[config.mk]
export PLATFORM = asap7
export DESIGN_NAME = ascon_round_ctrl
export DESIGN_NICKNAME = d
export VERILOG_FILES = /design/src/rtl/ascon_round_ctrl.sv
export SDC_FILE = /design/constraint.sdc
export NUM_CORES = 1
export LEC_CHECK = 0
export BUFFER_PORTS_ARGS = -buffer_cell BUFx2_ASAP7_75t_R
export CAP_MARGIN = 30
export CORE_AREA = 1.5 1.5 43.3 43.5
export CORNER = WC
export DETAILED_ROUTE_END_ITERATION = 8
export DIE_AREA = 0 0 44.8 45
export SLEW_MARGIN = 20
export SYNTH_ARGS = -nofsm -noshare
export SYNTH_HDL_FRONTEND = slang
export SYNTH_SLANG_ARGS = --single-unit
[constraint.sdc]
# times in ps, capacitances in fF
create_clock -name clk_i -period 815 [get_ports clk_i]
set_clock_uncertainty 15 [all_clocks]
set_input_delay 163 -clock clk_i [delete_from_list [all_inputs] [get_ports clk_i]]
set_output_delay 163 -clock clk_i [all_outputs]
set_load 2 [all_outputs]
[src/rtl/ascon_round_ctrl.sv]
// Round sequencer for the Ascon permutation: loads the 320-bit state, iterates an external
// single-round datapath for 1..NR_MAX rounds, then writes the result back with a one-cycle strobe.
// Word layout of every 320-bit bus: x0 in [63:0], x1 in [127:64], ..., x4 in [319:256].
module ascon_round_ctrl #(
  parameter int NR_MAX = 12
) (
  input  logic         clk_i,
  input  logic         rst_i,
  input  logic         start_i,
  input  logic         abort_i,
  input  logic [3:0]   rounds_i,
  input  logic [319:0] state_i,
  output logic [319:0] round_state_o,
  output logic [7:0]   round_const_o,
  input  logic [319:0] round_state_i,
  output logic [319:0] state_o,
  output logic         update_state_o,
  output logic         finished_o,
  output logic         busy_o
);

  localparam logic [1:0] S_IDLE     = 2'd0;
  localparam logic [1:0] S_RUN      = 2'd1;
  localparam logic [1:0] S_DONE     = 2'd2;
  localparam logic [1:0] S_WAIT_LOW = 2'd3;

  localparam logic [3:0] NR_CNT   = 4'(NR_MAX);
  localparam logic [3:0] RND_LAST = 4'(NR_MAX - 1);

  logic [1:0]   fsm;
  logic [319:0] work;
  logic [3:0]   rnd;

  // Out-of-range requests (0 or above NR_MAX) fall back to the full permutation.
  function automatic logic [3:0] eff_rounds(input logic [3:0] r);
    if (r == 4'd0 || r > NR_CNT)
      return NR_CNT;
    else
      return r;
  endfunction

  // Shorter runs start part-way into the constant schedule so the last round is always RND_LAST.
  always_ff @(posedge clk_i) begin
    if (rst_i) begin
      fsm  <= S_IDLE;
      work <= '0;
      rnd  <= '0;
    end else begin
      case (fsm)
        S_IDLE: begin
          if (start_i) begin
            work <= state_i;
            rnd  <= NR_CNT - eff_rounds(rounds_i);
            fsm  <= S_RUN;
          end
        end
        S_RUN: begin
          if (abort_i) begin
            fsm <= S_WAIT_LOW;
          end else begin
            work <= round_state_i;
            rnd  <= rnd + 4'd1;
            if (rnd == RND_LAST)
              fsm <= S_DONE;
          end
        end
        S_DONE: fsm <= S_WAIT_LOW;
        S_WAIT_LOW: begin
          if (!start_i)
            fsm <= S_IDLE;
        end
        default: fsm <= S_IDLE;
      endcase
    end
  end

  assign round_state_o  = work;
  assign state_o        = work;
  assign round_const_o  = (fsm == S_RUN) ? {4'hF - rnd, rnd} : 8'h00;
  assign update_state_o = (fsm == S_DONE);
  assign finished_o     = (fsm == S_DONE);
  assign busy_o         = (fsm == S_RUN) || (fsm == S_DONE);

endmodule

Word level (Yosys, flattened, before mapping)
Cells that the tools add are included.
{"block": "classes", "n_eq_ne": 8, "order_cmp": 1, "mux": 16, "reduce_logical": 7, "n_addsub": 3}
{"op": "$mux 320", "n": 2}
{"op": "$pmux 320 s2", "n": 1}
{"op": "$mux 4", "n": 6}
{"op": "$mux 2", "n": 4}
{"op": "$mux 8", "n": 1}
{"op": "$pmux 2 s4", "n": 1}
{"op": "$pmux 4 s2", "n": 1}
{"op": "$sub 4x4->4 const A", "n": 2}
{"op": "$ne 2x2->1 const B", "n": 3}
{"op": "$reduce_and 3->1", "n": 2}
{"op": "$add 4x1->4 const B", "n": 1}
{"op": "$eq 2x2->1 const B", "n": 2}
{"op": "$eq 4x4->1 const B", "n": 1}
{"op": "$gt 4x4->1 const B", "n": 1}
{"op": "$logic_not 4->1", "n": 1}
{"op": "$ne 3x3->1 const B", "n": 1}
{"op": "$eq 2x1->1 const B", "n": 1}
{"op": "$logic_not 2->1", "n": 1}
{"op": "$logic_or 1x1->1", "n": 2}
{"op": "$reduce_bool 2->1", "n": 1}
{"block": "word_totals", "ff_bits": 326, "output_inout_bits": 651, "in_bits": 648, "elab_cells": 38}

Depth between registers and ports, before layout
Gate-level depths: netlist (run 1).
{"block": "logic_depth", "depth_word": 9, "ltp_mapped": 10, "mapped_depth_nobuf": 4}

Worst setup path before layout (run 1)
Ideal clock, no wire load.
{"block": "synth_timing", "path_type": "input port to flip-flop", "start": "input abort_i", "end": "register work[103], in the netlist round_state_o[103]", "cell_stages": 9, "arrival_time_ps": 443.9, "path_slack_ps": 328.8, "t_required_ps": 772.7, "cell_sequence": "OR2x2 > AO21x1 > BUFx3 > BUFx12f > BUFx12f > BUFx12f > NAND2x1 > OA211x2 > BUFx3"}
{"block": "synth_between", "elab_chain_len": 2}
{"item": "start: declaration", "line_no": "10", "source": "input logic abort_i,"}
{"item": "$ne 2x2->1 (no source line)"}
{"item": "$reduce_and 3->1 (no source line)"}
{"item": "end signal: assignment", "line_no": "52", "source": "work <= state_i;"}
{"item": "end signal: assignment", "line_no": "61", "source": "work <= round_state_i;"}
{"item": "end: declaration", "line_no": "31", "source": "logic [319:0] work;"}
No other way between the ends.
A chain may end at the register's enable or synchronous reset.

Worst setup path after layout (run 1)
{"block": "layout_timing", "start": "register fsm[0]", "end": "output round_const_o[5]"}
{"block": "layout_between", "elab_chain_len": 2}
{"item": "start: declaration", "line_no": "30", "source": "logic [1:0] fsm;"}
{"item": "start signal: assignment", "line_no": "45", "source": "fsm <= S_IDLE;"}
{"item": "start signal: assignment", "line_no": "54", "source": "fsm <= S_RUN;"}
{"item": "start signal: assignment", "line_no": "59", "source": "fsm <= S_WAIT_LOW;"}
{"item": "$eq 2x1->1", "line_no": "79", "source": "assign round_const_o = (fsm == S_RUN) ? {4'hF - rnd, rnd} : 8'h00;"}
{"item": "$mux 8", "line_no": "79"}
{"item": "end: declaration", "line_no": "14", "source": "output logic [7:0] round_const_o,"}
No other way between the ends.

==> impl_metrics.csv, run 1 <==
group,metric,value,unit
run_status,status,"finished, final reports clean",
worst_hold_path,hold_class,"input pin to flop",
clock_network,clockBufferDepth,3,
timing,holdWs,80.4,ps
final_layout,stdcell_count,3776,
job,cap_violations,0,
timing,setup_viol,0,
worst_setup_path,cp-end-kind,"primary output",
yosys,seq_area_frac_synth,31.1,%
worst_setup_path,path_class,"flop to primary output",
placed_design,io_buffers,1298,
timing,rsz0062_at_grt,"false",
placed_design,preCtsSetupSlack,192,ps
drt,drt_pass1_iterations,4,
yosys,synth_ff_type,"DFFHQNx1",
clock_network,cts_sinks,326,
pwr,power_frac_comb,42.7,%
die,coreArea,1750,um^2
timing,setup_ws,41.3,ps
placed_design,place.gp.congestion,0.639,
final_layout,fillers,7581,
timing,period_minus_slack,774,ps
die,io_pins,1299,
global_route,grt_max_degree,94,
placed_design,post-place-cells,3733,
die,die_area,2020,um^2
global_route,grt_first_pass_wirelength,21.9,mm
global_route,grt_usage,9.80,%
clock_network,cts_tree,"done",
die,row_count,155,
timing,slew_headroom,25.0,%
yosys,synthArstFlopShare,0,%
clock_network,clkSlewWorstSetupHoldPaths,30,ps
drt,vias,27800,
global_route,grt_use_m3,16.2,%
pwr,ir_drop,0.00141,V
pwr,powerDensity,4190,nW/um^2
yosys,yosysTopAreaCellShare,31.1,%
drt,routed_wl,17.5,mm
yosys,yosys_warnings,1,
pwr,seqPwrFrac,33.3,%
drt,initialDrtViolationCount,505,
yosys,synth_area_leaders,"DFFHQNx1 31%, BUFx2 14%, OA211x2 12%",
global_route,use_m2,17.9,%
global_route,grt_use_m4,8.88,%
yosys,synth_most_common_cell,"BUFx2",
clock_network,htreeDepth,1,
yosys,synth_cell_types,27,
yosys,synth_nets,3497,
die,start_util,17.5,%
placed_design,dp_hpwl,15.3,mm
pwr,swShare,37.0,%
clock_network,cts_resized,0,
global_route,grt.busiest_layer,"M2",
drt,detail-route-antenna-nets,0,
placed_design,place_area,348,um^2
pwr,p_leak,4480,nW
yosys,ys_seq_elements,326,
drt,wire_per_inst,4.65,um
clock_network,clock_latency,140,ps
final_layout,drive_gt1_share,51.4,%
yosys,yosys-top-cells-count,"573 x BUFx2, 332 x AND3x1, 329 x INVx1",
clock_network,cts-buffers-inserted,23,
pwr,p_clk_share,23.9,%
yosys,synth_top_area_cell,"DFFHQNx1",
timing,max_freq,1290,MHz
timing,maxSlewViolCount,0,
yosys,syn_inst,2849,
yosys,mappedNetlistArea,306,um^2
worst_hold_path,hold_depth,3,
worst_setup_path,startpoint_type,"flop",
worst_setup_path,r2r_cells,6,
clock_network,postCtsSetupRepairBufs,0,
pwr,intPower,0.946,mW
final_layout,insertedDiodeCount,0,
worst_setup_path,cp_max_fo,67,
timing,hold_viol,0,
timing,tightest_slew,240,ps
drt,vias_per_cell,7.36,
final_layout,fin_util,20.6,%
final_layout,syn_to_final_growth,17.6,%
pwr,power.total,1.51,mW
clock_network,root_buffer,"BUFx8",
drt,drc_errors,0,
final_layout,nets,4020,
die,die_y,45,um
die,chipWidth,44.8,um
final_layout,fin_area,360,um^2
timing,setup_tns,0,ps
clock_network,cts_hold_buf,0,
worst_setup_path,worstPathArrival,596,ps
global_route,grt_overflow,0,
pwr,switchingPower,0.558,mW
timing,fin_crit_sh,94.9,%
worst_setup_path,cp.required,637,ps
global_route,first_global_vias,24300,
yosys,syn_avg_cell_area,0.107,um^2
-- kinds of logic (layout without fill, tap and decap cells) --
| logic type | Yosys count | after routing | synth area share (%) |
|---|---|---|---|
| buffers and inverters | 1192 | 1731 | 27.6 |
| and+or+nand+nor | 671 | 671 | 19.2 |
| AOI/OAI and AO/OA | 658 | 658 | 22.0 |
| DFF | 326 | 326 | 31.1 |
| xor gates and xnor gates | 2 | 2 | 0.105 |
-- sequential cells by signal (all words and copies together), names as in the netlist --
signal	count
fsm	2
rnd	4
round_state_o	320
-- cells in the final DEF, fill, tap and decap left out, drive strengths merged, types with 2 or more instances in the layout --
cell type	count
CKINVDC	3
OR3	4
BUF	1393
OAI21	2
OA21	3
OR2	2
AND2	3
AND4	3
INV	335
NAND2	324
AO21	324
NOR2	2
DFFHQN	326
OA211	324
AOI21	2
AND3	332
-- metal layers --
metal	vias to the layer above	wire length (um)
M1	9748	-
M2	14500	5450
M3	2678	6660
M4	838	3430
M5	10	1990
M6	2	1
M7	-	13
-- area by class of cell --
| class | instances | area (um^2) | area share, % |
|---|---|---|---|
| Multi-Input combinational cell | 1331 | 127 | 35.2 |
| Timing Repair Buffer | 1360 | 101 | 28.1 |
| Clock buffer | 33 | 9.56 | 2.66 |
| Inverter | 330 | 14.6 | 4.05 |
| Tap cell | 388 | 11.3 | 3.15 |
| Clock inverter | 8 | 1.56 | 0.434 |
| Sequential cell | 326 | 95.1 | 26.4 |
-- power groups by stage --
| stage | Combinational, mW | Clock (mW) | Sequential, mW |
|---|---|---|---|
| after global routing | 0.685 | 0.379 | 0.506 |
| after global placement | 0.653 | 0 | 0.515 |
| final | 0.645 | 0.361 | 0.503 |
| after detailed placement | 0.654 | 0 | 0.514 |
| after CTS | 0.657 | 0.367 | 0.503 |
| after floorplan | 0.517 | 0 | 0.509 |
-- worst paths after layout --
kind | start | to | slack [ps]
hold / removal | state_i[41] | round_state_o[41] | 80
hold reg to reg | round_state_o[40] | round_state_o[40] | 109
setup / recovery | fsm[0] | round_const_o[5] | 41
setup reg to reg | fsm[0] | round_state_o[189] | 188
-- worst max-delay path, cell delays in order, from the launching register on --
cell and delay (ps):
DFFHQNx1 138, INVx6 76, BUFx5 108, AND3x1 58, BUFx2 36
No activity file was read; power rests on OpenSTA's default activity.
==> run 2: changes to the inputs <==
--- a/config.mk
+++ b/config.mk
@@ -5,12 +5,13 @@
 export SDC_FILE = /design/constraint.sdc
 export NUM_CORES = 1
 export LEC_CHECK = 0
+export ABC_AREA = 1
 export BUFFER_PORTS_ARGS = -buffer_cell BUFx2_ASAP7_75t_R
 export CAP_MARGIN = 30
-export CORE_AREA = 1.5 1.5 43.3 43.5
+export CORE_AREA = 1.5 1.5 43 43.2
 export CORNER = WC
 export DETAILED_ROUTE_END_ITERATION = 8
-export DIE_AREA = 0 0 44.8 45
+export DIE_AREA = 0 0 44.5 44.7
 export SLEW_MARGIN = 20
 export SYNTH_ARGS = -nofsm -noshare
 export SYNTH_HDL_FRONTEND = slang
==> run 2 against run 1 <==
Synthesized cell count up 11%. Register-to-register slack better by 9 ps. Critical endpoint is now round_const_o[2]. Worst hold slack worse by 23 ps. Non-clock buffer count up 3. Die area down 1.3%. First-iteration DRC count down 20%. Sequential share of layout area down 2.2 points. Via count up 3.0%. Global-route usage down 0.40 points. Design area up 9.2%. Total power up 16%. Fmax up 9.1%.
==> impl_metrics.csv, run 2 <==
group,metric,value,unit
worst_setup_path,startpoint_type,"flop",
drt,vias,28600,
worst_setup_path,worstPathCellList,"INVx3 -> NAND2x2 -> BUFx2 -> NOR2x1 -> BUFx2",
clock_network,postCtsSetupRepairBufs,0,
clock_network,clock_latency,140,ps
placed_design,dp_hpwl,14.6,mm
yosys,yosys_warnings,1,
yosys,yosys-top-cells-count,"974 x NOR2x1, 655 x INVx1, 640 x AO21x1",
pwr,swShare,41.2,%
worst_setup_path,slowest_delay,141,ps
final_layout,layout_commonest_cell,"BUFx2",
drt,dr_wl_m3,6.36,mm
timing,fin_crit_sh,87.0,%
placed_design,place.gp.congestion,0.622,
drt,routed_wl,16.4,mm
placed_design,io_buffers,1298,
drt,routedLengthm2,5.27,mm
pwr,seqPwrFrac,31.0,%
yosys,yosysTopAreaCellShare,30.5,%
clock_network,clkSlewWorstSetupHoldPaths,24,ps
pwr,powerDensity,4460,nW/um^2
yosys,synth_area_leaders,"DFFHQNx1 30%, NOR2x1 27%, AO21x1 18%",
drt,wl_m4,3.20,mm
timing,max_freq,1410,MHz
die,row_count,154,
clock_network,htreeDepth,1,
timing,setup_ws,106,ps
final_layout,drive_gt1_share,34.9,%
yosys,synth_cell_types,26,
global_route,first_global_vias,25800,
final_layout,nets,4686,
yosys,synthArstFlopShare,0,%
worst_setup_path,cp-end-kind,"primary output",
worst_hold_path,hp-start,"state_i[116]",
pwr,switchingPower,0.723,mW
yosys,synth_ff_type,"DFFHQNx1",
pwr,p_leak,4840,nW
worst_setup_path,cpMostUsedCell,"BUFx2",
yosys,synth_top_area_cell,"DFFHQNx1",
clock_network,cts_hold_buf,0,
final_layout,largest_reg_flops,320,
drt,vias_per_cell,6.45,
worst_setup_path,crit_family,"buffers and inverters",
yosys,seq_area_frac_synth,30.5,%
timing,setup_viol,0,
clock_network,root_buffer,"BUFx8",
worst_setup_path,ff2ff_setup_slack,196,ps
job,cap_violations,0,
die,io_pins,1299,
timing,slew_headroom,16.0,%
die,coreArea,1720,um^2
global_route,grt_overflow,0,
timing,rsz0062_at_grt,"false",
yosys,synth_most_common_cell,"NOR2x1",
clock_network,cts_resized,0,
global_route,grt_first_pass_wirelength,21.2,mm
drt,drc_errors,0,
final_layout,insertedDiodeCount,0,
yosys,synth_nets,3800,
die,die_y,44.7,um
worst_setup_path,r2r_cells,8,
clock_network,cts-buffers-inserted,23,
die,die_area,1990,um^2
drt,initialDrtViolationCount,403,
final_layout,stdcell_count,4438,
pwr,intPower,1.03,mW
die,start_util,18.1,%
worst_setup_path,cp.required,637,ps
drt,wire_per_inst,3.70,um
yosys,mappedNetlistArea,312,um^2
placed_design,post-place-cells,4399,
die,chipWidth,44.5,um
placed_design,preCtsSetupSlack,217,ps
timing,period_minus_slack,709,ps
worst_hold_path,hold_depth,4,
yosys,syn_avg_cell_area,0.0990,um^2
worst_setup_path,critPathBufInv,3,
global_route,grt_usage,9.40,%
worst_setup_path,slowest_stage,"DFFHQNx1",
worst_hold_path,hold_class,"input pin to flop",
timing,hold_viol,0,
final_layout,most-common-layout-cells,"1,343 x BUFx2, 974 x NOR2x1, 655 x INVx1, 640 x AO21x1, 326 x DFFHQNx1",
pwr,p_clk_share,18.2,%
worst_setup_path,r2r-end,"round_state_o[62]",
drt,drt_pass1_iterations,4,
clock_network,cts_tree,"done",
worst_setup_path,path_class,"flop to primary output",
run_status,status,"finished, final reports clean",
worst_setup_path,r2r-start,"fsm[0]",
global_route,grt_max_degree,74,
yosys,syn_inst,3152,
final_layout,fillers,7931,
drt,detail-route-antenna-nets,0,
timing,maxSlewViolCount,0,
clock_network,clockBufferDepth,3,
final_layout,syn_to_final_growth,25.8,%
pwr,ir_drop,0.00150,V
worst_setup_path,cp_max_fo,18,
yosys,ys_seq_elements,326,
clock_network,cts_sinks,326,
pwr,power_frac_comb,50.8,%
timing,tightest_slew,269,ps
timing,setup_tns,0,ps
worst_hold_path,hold_path_end,"round_state_o[116]",
worst_setup_path,worstPathArrival,531,ps
==> run 2: cell families (layout without fill, tap and decap cells) <==
family                 Yosys count  in the layout  synth area share (%)
XOR/XNOR                         2              2                 0.103
buffers and inverters         1159           2059                  22.5
AND/OR/NAND/NOR               1002           1002                  28.2
AO/OA/AOI/OAI                  663            663                  18.8
flip-flops                     326            326                  30.5
==> run 2: how the worst max path moves through the flow <==
stage | cells after the start | from | slack (ps) | end
2_1_floorplan | 6 | fsm[0] | 350 | round_const_o[0]
3_3_place_gp | 7 | start_i | 219 | round_state_o[238]
3_5_place_dp | 8 | start_i | 217 | round_state_o[310]
4_1_cts | 5 | fsm[0] | 85 | round_const_o[2]
5_1_grt | 5 | fsm[0] | 71 | round_const_o[2]
6_report | 5 | fsm[0] | 106 | round_const_o[2]
==> run 2: area by class of cell <==
cell class	count	area [um^2]	share of cell area, %
clock buffer	31	8.34	2.12
clock inverter	8	0.642	0.163
inverter	657	28.8	7.34
multi-input combinational	1667	147	37.4
sequential	326	95.1	24.2
tap	386	11.3	2.87
timing repair buffer	1363	102	25.9
==> run 2: per-layer routing <==
metal	track usage [%]	share of wire (%)	vias up
M6	0	0	0
M5	4.97	9.6	6
M4	8.80	20	770
M3	15.8	39	2420
M2	17.5	32	14700
M7	0	0	-
M1	-	-	10700
==> run 2: worst reg2reg max path, stage delays in order, from the launching register on <==
cell and delay (ps):
DFFHQNx1 141, INVx3 45, NAND2x2 41, BUFx5 84
BUFx6f 122, NOR2x1 74, AO21x1 42, NOR2x1 19
NOR2x1 24
==> run 2: power by group through the flow <==
stage                     logic [mW]  registers, mW  clock network [mW]
after floorplan                0.654          0.549                   0
after global placement         0.899          0.556                   0
after detailed placement       0.907          0.556                   0
after CTS                      0.911          0.544               0.326
after global routing           0.947          0.549               0.338
final                          0.890          0.544               0.319
==> run 2: stage by stage <==
stage | area, um^2 | total power [mW] | hold WS (ps) | util, %
final | 393 | 1.75 | 57.4 | 22.8
after global routing | 393 | 1.83 | 45.8 | 22.8
after floorplan | 312 | 1.20 | 83.6 | -
after CTS | 393 | 1.78 | 40.7 | 22.8
after detailed placement | 384 | 1.46 | 85.9 | 22.3
after global placement | 382 | 1.45 | 86.0 | 22.2
==> run 3: changes to the inputs <==
--- a/config.mk
+++ b/config.mk
@@ -6,12 +6,12 @@
 export NUM_CORES = 1
 export LEC_CHECK = 0
 export ABC_AREA = 1
-export BUFFER_PORTS_ARGS = -buffer_cell BUFx2_ASAP7_75t_R
 export CAP_MARGIN = 30
 export CORE_AREA = 1.5 1.5 43 43.2
 export CORNER = WC
 export DETAILED_ROUTE_END_ITERATION = 8
 export DIE_AREA = 0 0 44.5 44.7
+export DONT_BUFFER_PORTS = 1
 export SLEW_MARGIN = 20
 export SYNTH_ARGS = -nofsm -noshare
 export SYNTH_HDL_FRONTEND = slang
==> run 3 against run 2 <==
Clock-buffer cell count is 2 higher. Global-route usage is 0.45 points lower. Final cell count is 29% lower. Flip-flop and latch count stayed put. Critical path depth is 1 lower. Clock power is 5% higher. Die area stayed put. Design area is 24% lower. First-iteration DRC count is 20% higher. Worst hold slack worse by 36 ps. Register-to-register slack worse by 7 ps. Non-clock buffer count is 1296 lower.
==> impl_metrics.csv, run 3 (same netlist as run 2, synthesis figures left out) <==
group,metric,value,unit
run_status,status,"finished, final reports clean",
clock_network,cts-buffers-inserted,22,
clock_network,htreeDepth,1,
final_layout,largest_reg_flops,320,
worst_hold_path,hp-start,"rst_i",
die,start_util,18.1,%
drt,vias_per_cell,7.02,
drt,initialDrtViolationCount,483,
final_layout,nets,3389,
worst_setup_path,r2r_cells,9,
pwr,ir_drop,0.00146,V
timing,period_minus_slack,753,ps
timing,fin_crit_sh,92.4,%
worst_setup_path,path_class,"flop to primary output",
placed_design,io_buffers,0,
timing,maxSlewViolCount,0,
timing,max_freq,1330,MHz
die,die_y,44.7,um
clock_network,cts_hold_buf,0,
final_layout,insertedDiodeCount,0,
final_layout,most-common-layout-cells,"974 x NOR2x1, 655 x INVx1, 640 x AO21x1, 326 x DFFHQNx1, 26 x BUFx2",
final_layout,drive_gt1_share,4.35,%
drt,wire_per_inst,4.98,um
clock_network,cts_sinks,326,
die,coreArea,1720,um^2
job,cap_violations,0,
worst_setup_path,cp.required,637,ps
global_route,grt_usage,8.95,%
timing,setup_viol,0,
final_layout,layout_commonest_cell,"NOR2x1",
timing,tightest_slew,232,ps
worst_setup_path,r2r-start,"fsm[0]",
pwr,powerDensity,5230,nW/um^2
clock_network,cts_resized,0,
timing,setup_tns,0,ps
drt,vias,22000,
drt,wl_m4,4.11,mm
drt,drc_errors,0,
global_route,grt_max_degree,126,
die,die_area,1990,um^2
clock_network,clockBufferDepth,3,
pwr,p_leak,3310,nW
worst_setup_path,ff2ff_setup_slack,189,ps
timing,slew_headroom,27.6,%
worst_hold_path,hold_path_end,"round_state_o[312]",
timing,rsz0062_at_grt,"false",
global_route,first_global_vias,19700,
drt,detail-route-antenna-nets,0,
clock_network,clock_latency,147,ps
placed_design,place.gp.congestion,0.657,
drt,drt_pass1_iterations,4,
worst_setup_path,startpoint_type,"flop",
worst_hold_path,hold_class,"input pin to flop",
clock_network,postCtsSetupRepairBufs,0,
worst_setup_path,cp_max_fo,16,
drt,routedLengthm2,3.90,mm
clock_network,clkSlewWorstSetupHoldPaths,24,ps
placed_design,dp_hpwl,14.0,mm
global_route,grt_overflow,0,
drt,dr_wl_m3,5.25,mm
worst_hold_path,hold_depth,2,
die,chipWidth,44.5,um
drt,routed_wl,15.7,mm
worst_setup_path,r2r-end,"round_state_o[0]",
final_layout,fin_util,17.4,%
worst_setup_path,worstPathArrival,575,ps
global_route,grt_first_pass_wirelength,19.3,mm
clock_network,root_buffer,"BUFx8",
clock_network,cts_tree,"done",
timing,holdWs,21.4,ps
timing,hold_viol,0,
pwr,power.total,1.57,mW
worst_setup_path,cp-end-kind,"primary output",
die,row_count,154,
die,io_pins,1299,
final_layout,syn_to_final_growth,-3.81,%
run 3: layer usage:
layer,global-route usage (%),part of all wire [%]
M4,12.5,26
M3,13.0,34
M7,0,0
M2,12.4,25
M5,7.61,15
M6,0.603,0.76
run 3: critical path: stages (launching register included):
cell,delay [ps]
DFFHQNx1,141
INVx3,44
NAND2x2,89
BUFx2,103
NOR2x1,47
run 3: cell type report:
| type | instances | area [um^2] |
|---|---|---|
| clock buffer | 33 | 9.03 |
| clock inverter | 6 | 0.787 |
| fill | 7118 | 1420 |
| inverter | 657 | 28.8 |
| multi-input combinational | 1667 | 147 |
| sequential | 326 | 95.1 |
| tap | 386 | 11.3 |
| timing repair buffer | 67 | 8.33 |
run 3: how the worst max path moves through the flow:
stage / slack [ps] / cells after the start / from / to
after floorplan: 350 / 6 / fsm[0] / round_const_o[0]
after global placement: 197 / 9 / fsm[0] / round_state_o[317]
after detailed placement: 196 / 8 / fsm[0] / round_state_o[306]
after CTS: 38 / 4 / fsm[0] / round_const_o[0]
after global routing: 22 / 4 / fsm[0] / round_const_o[0]
final: 62 / 4 / fsm[0] / round_const_o[0]
run 3: power breakdown:
part	switching (mW)	internal, mW
clock network	0.150	0.186
registers	0.0409	0.501
logic	0.481	0.206
total	0.672	0.893
run 3: metrics by stage:
stage / cells / setup WS [ps] / cell area (um^2)
floorplan: 3152 / 350 / 312
CTS: 3140 / 37.6 / 299
finish: 3142 / 62.0 / 300
detailed placement: 3101 / 196 / 290
global placement: 3099 / 197 / 289
global route: 3142 / 22.1 / 300
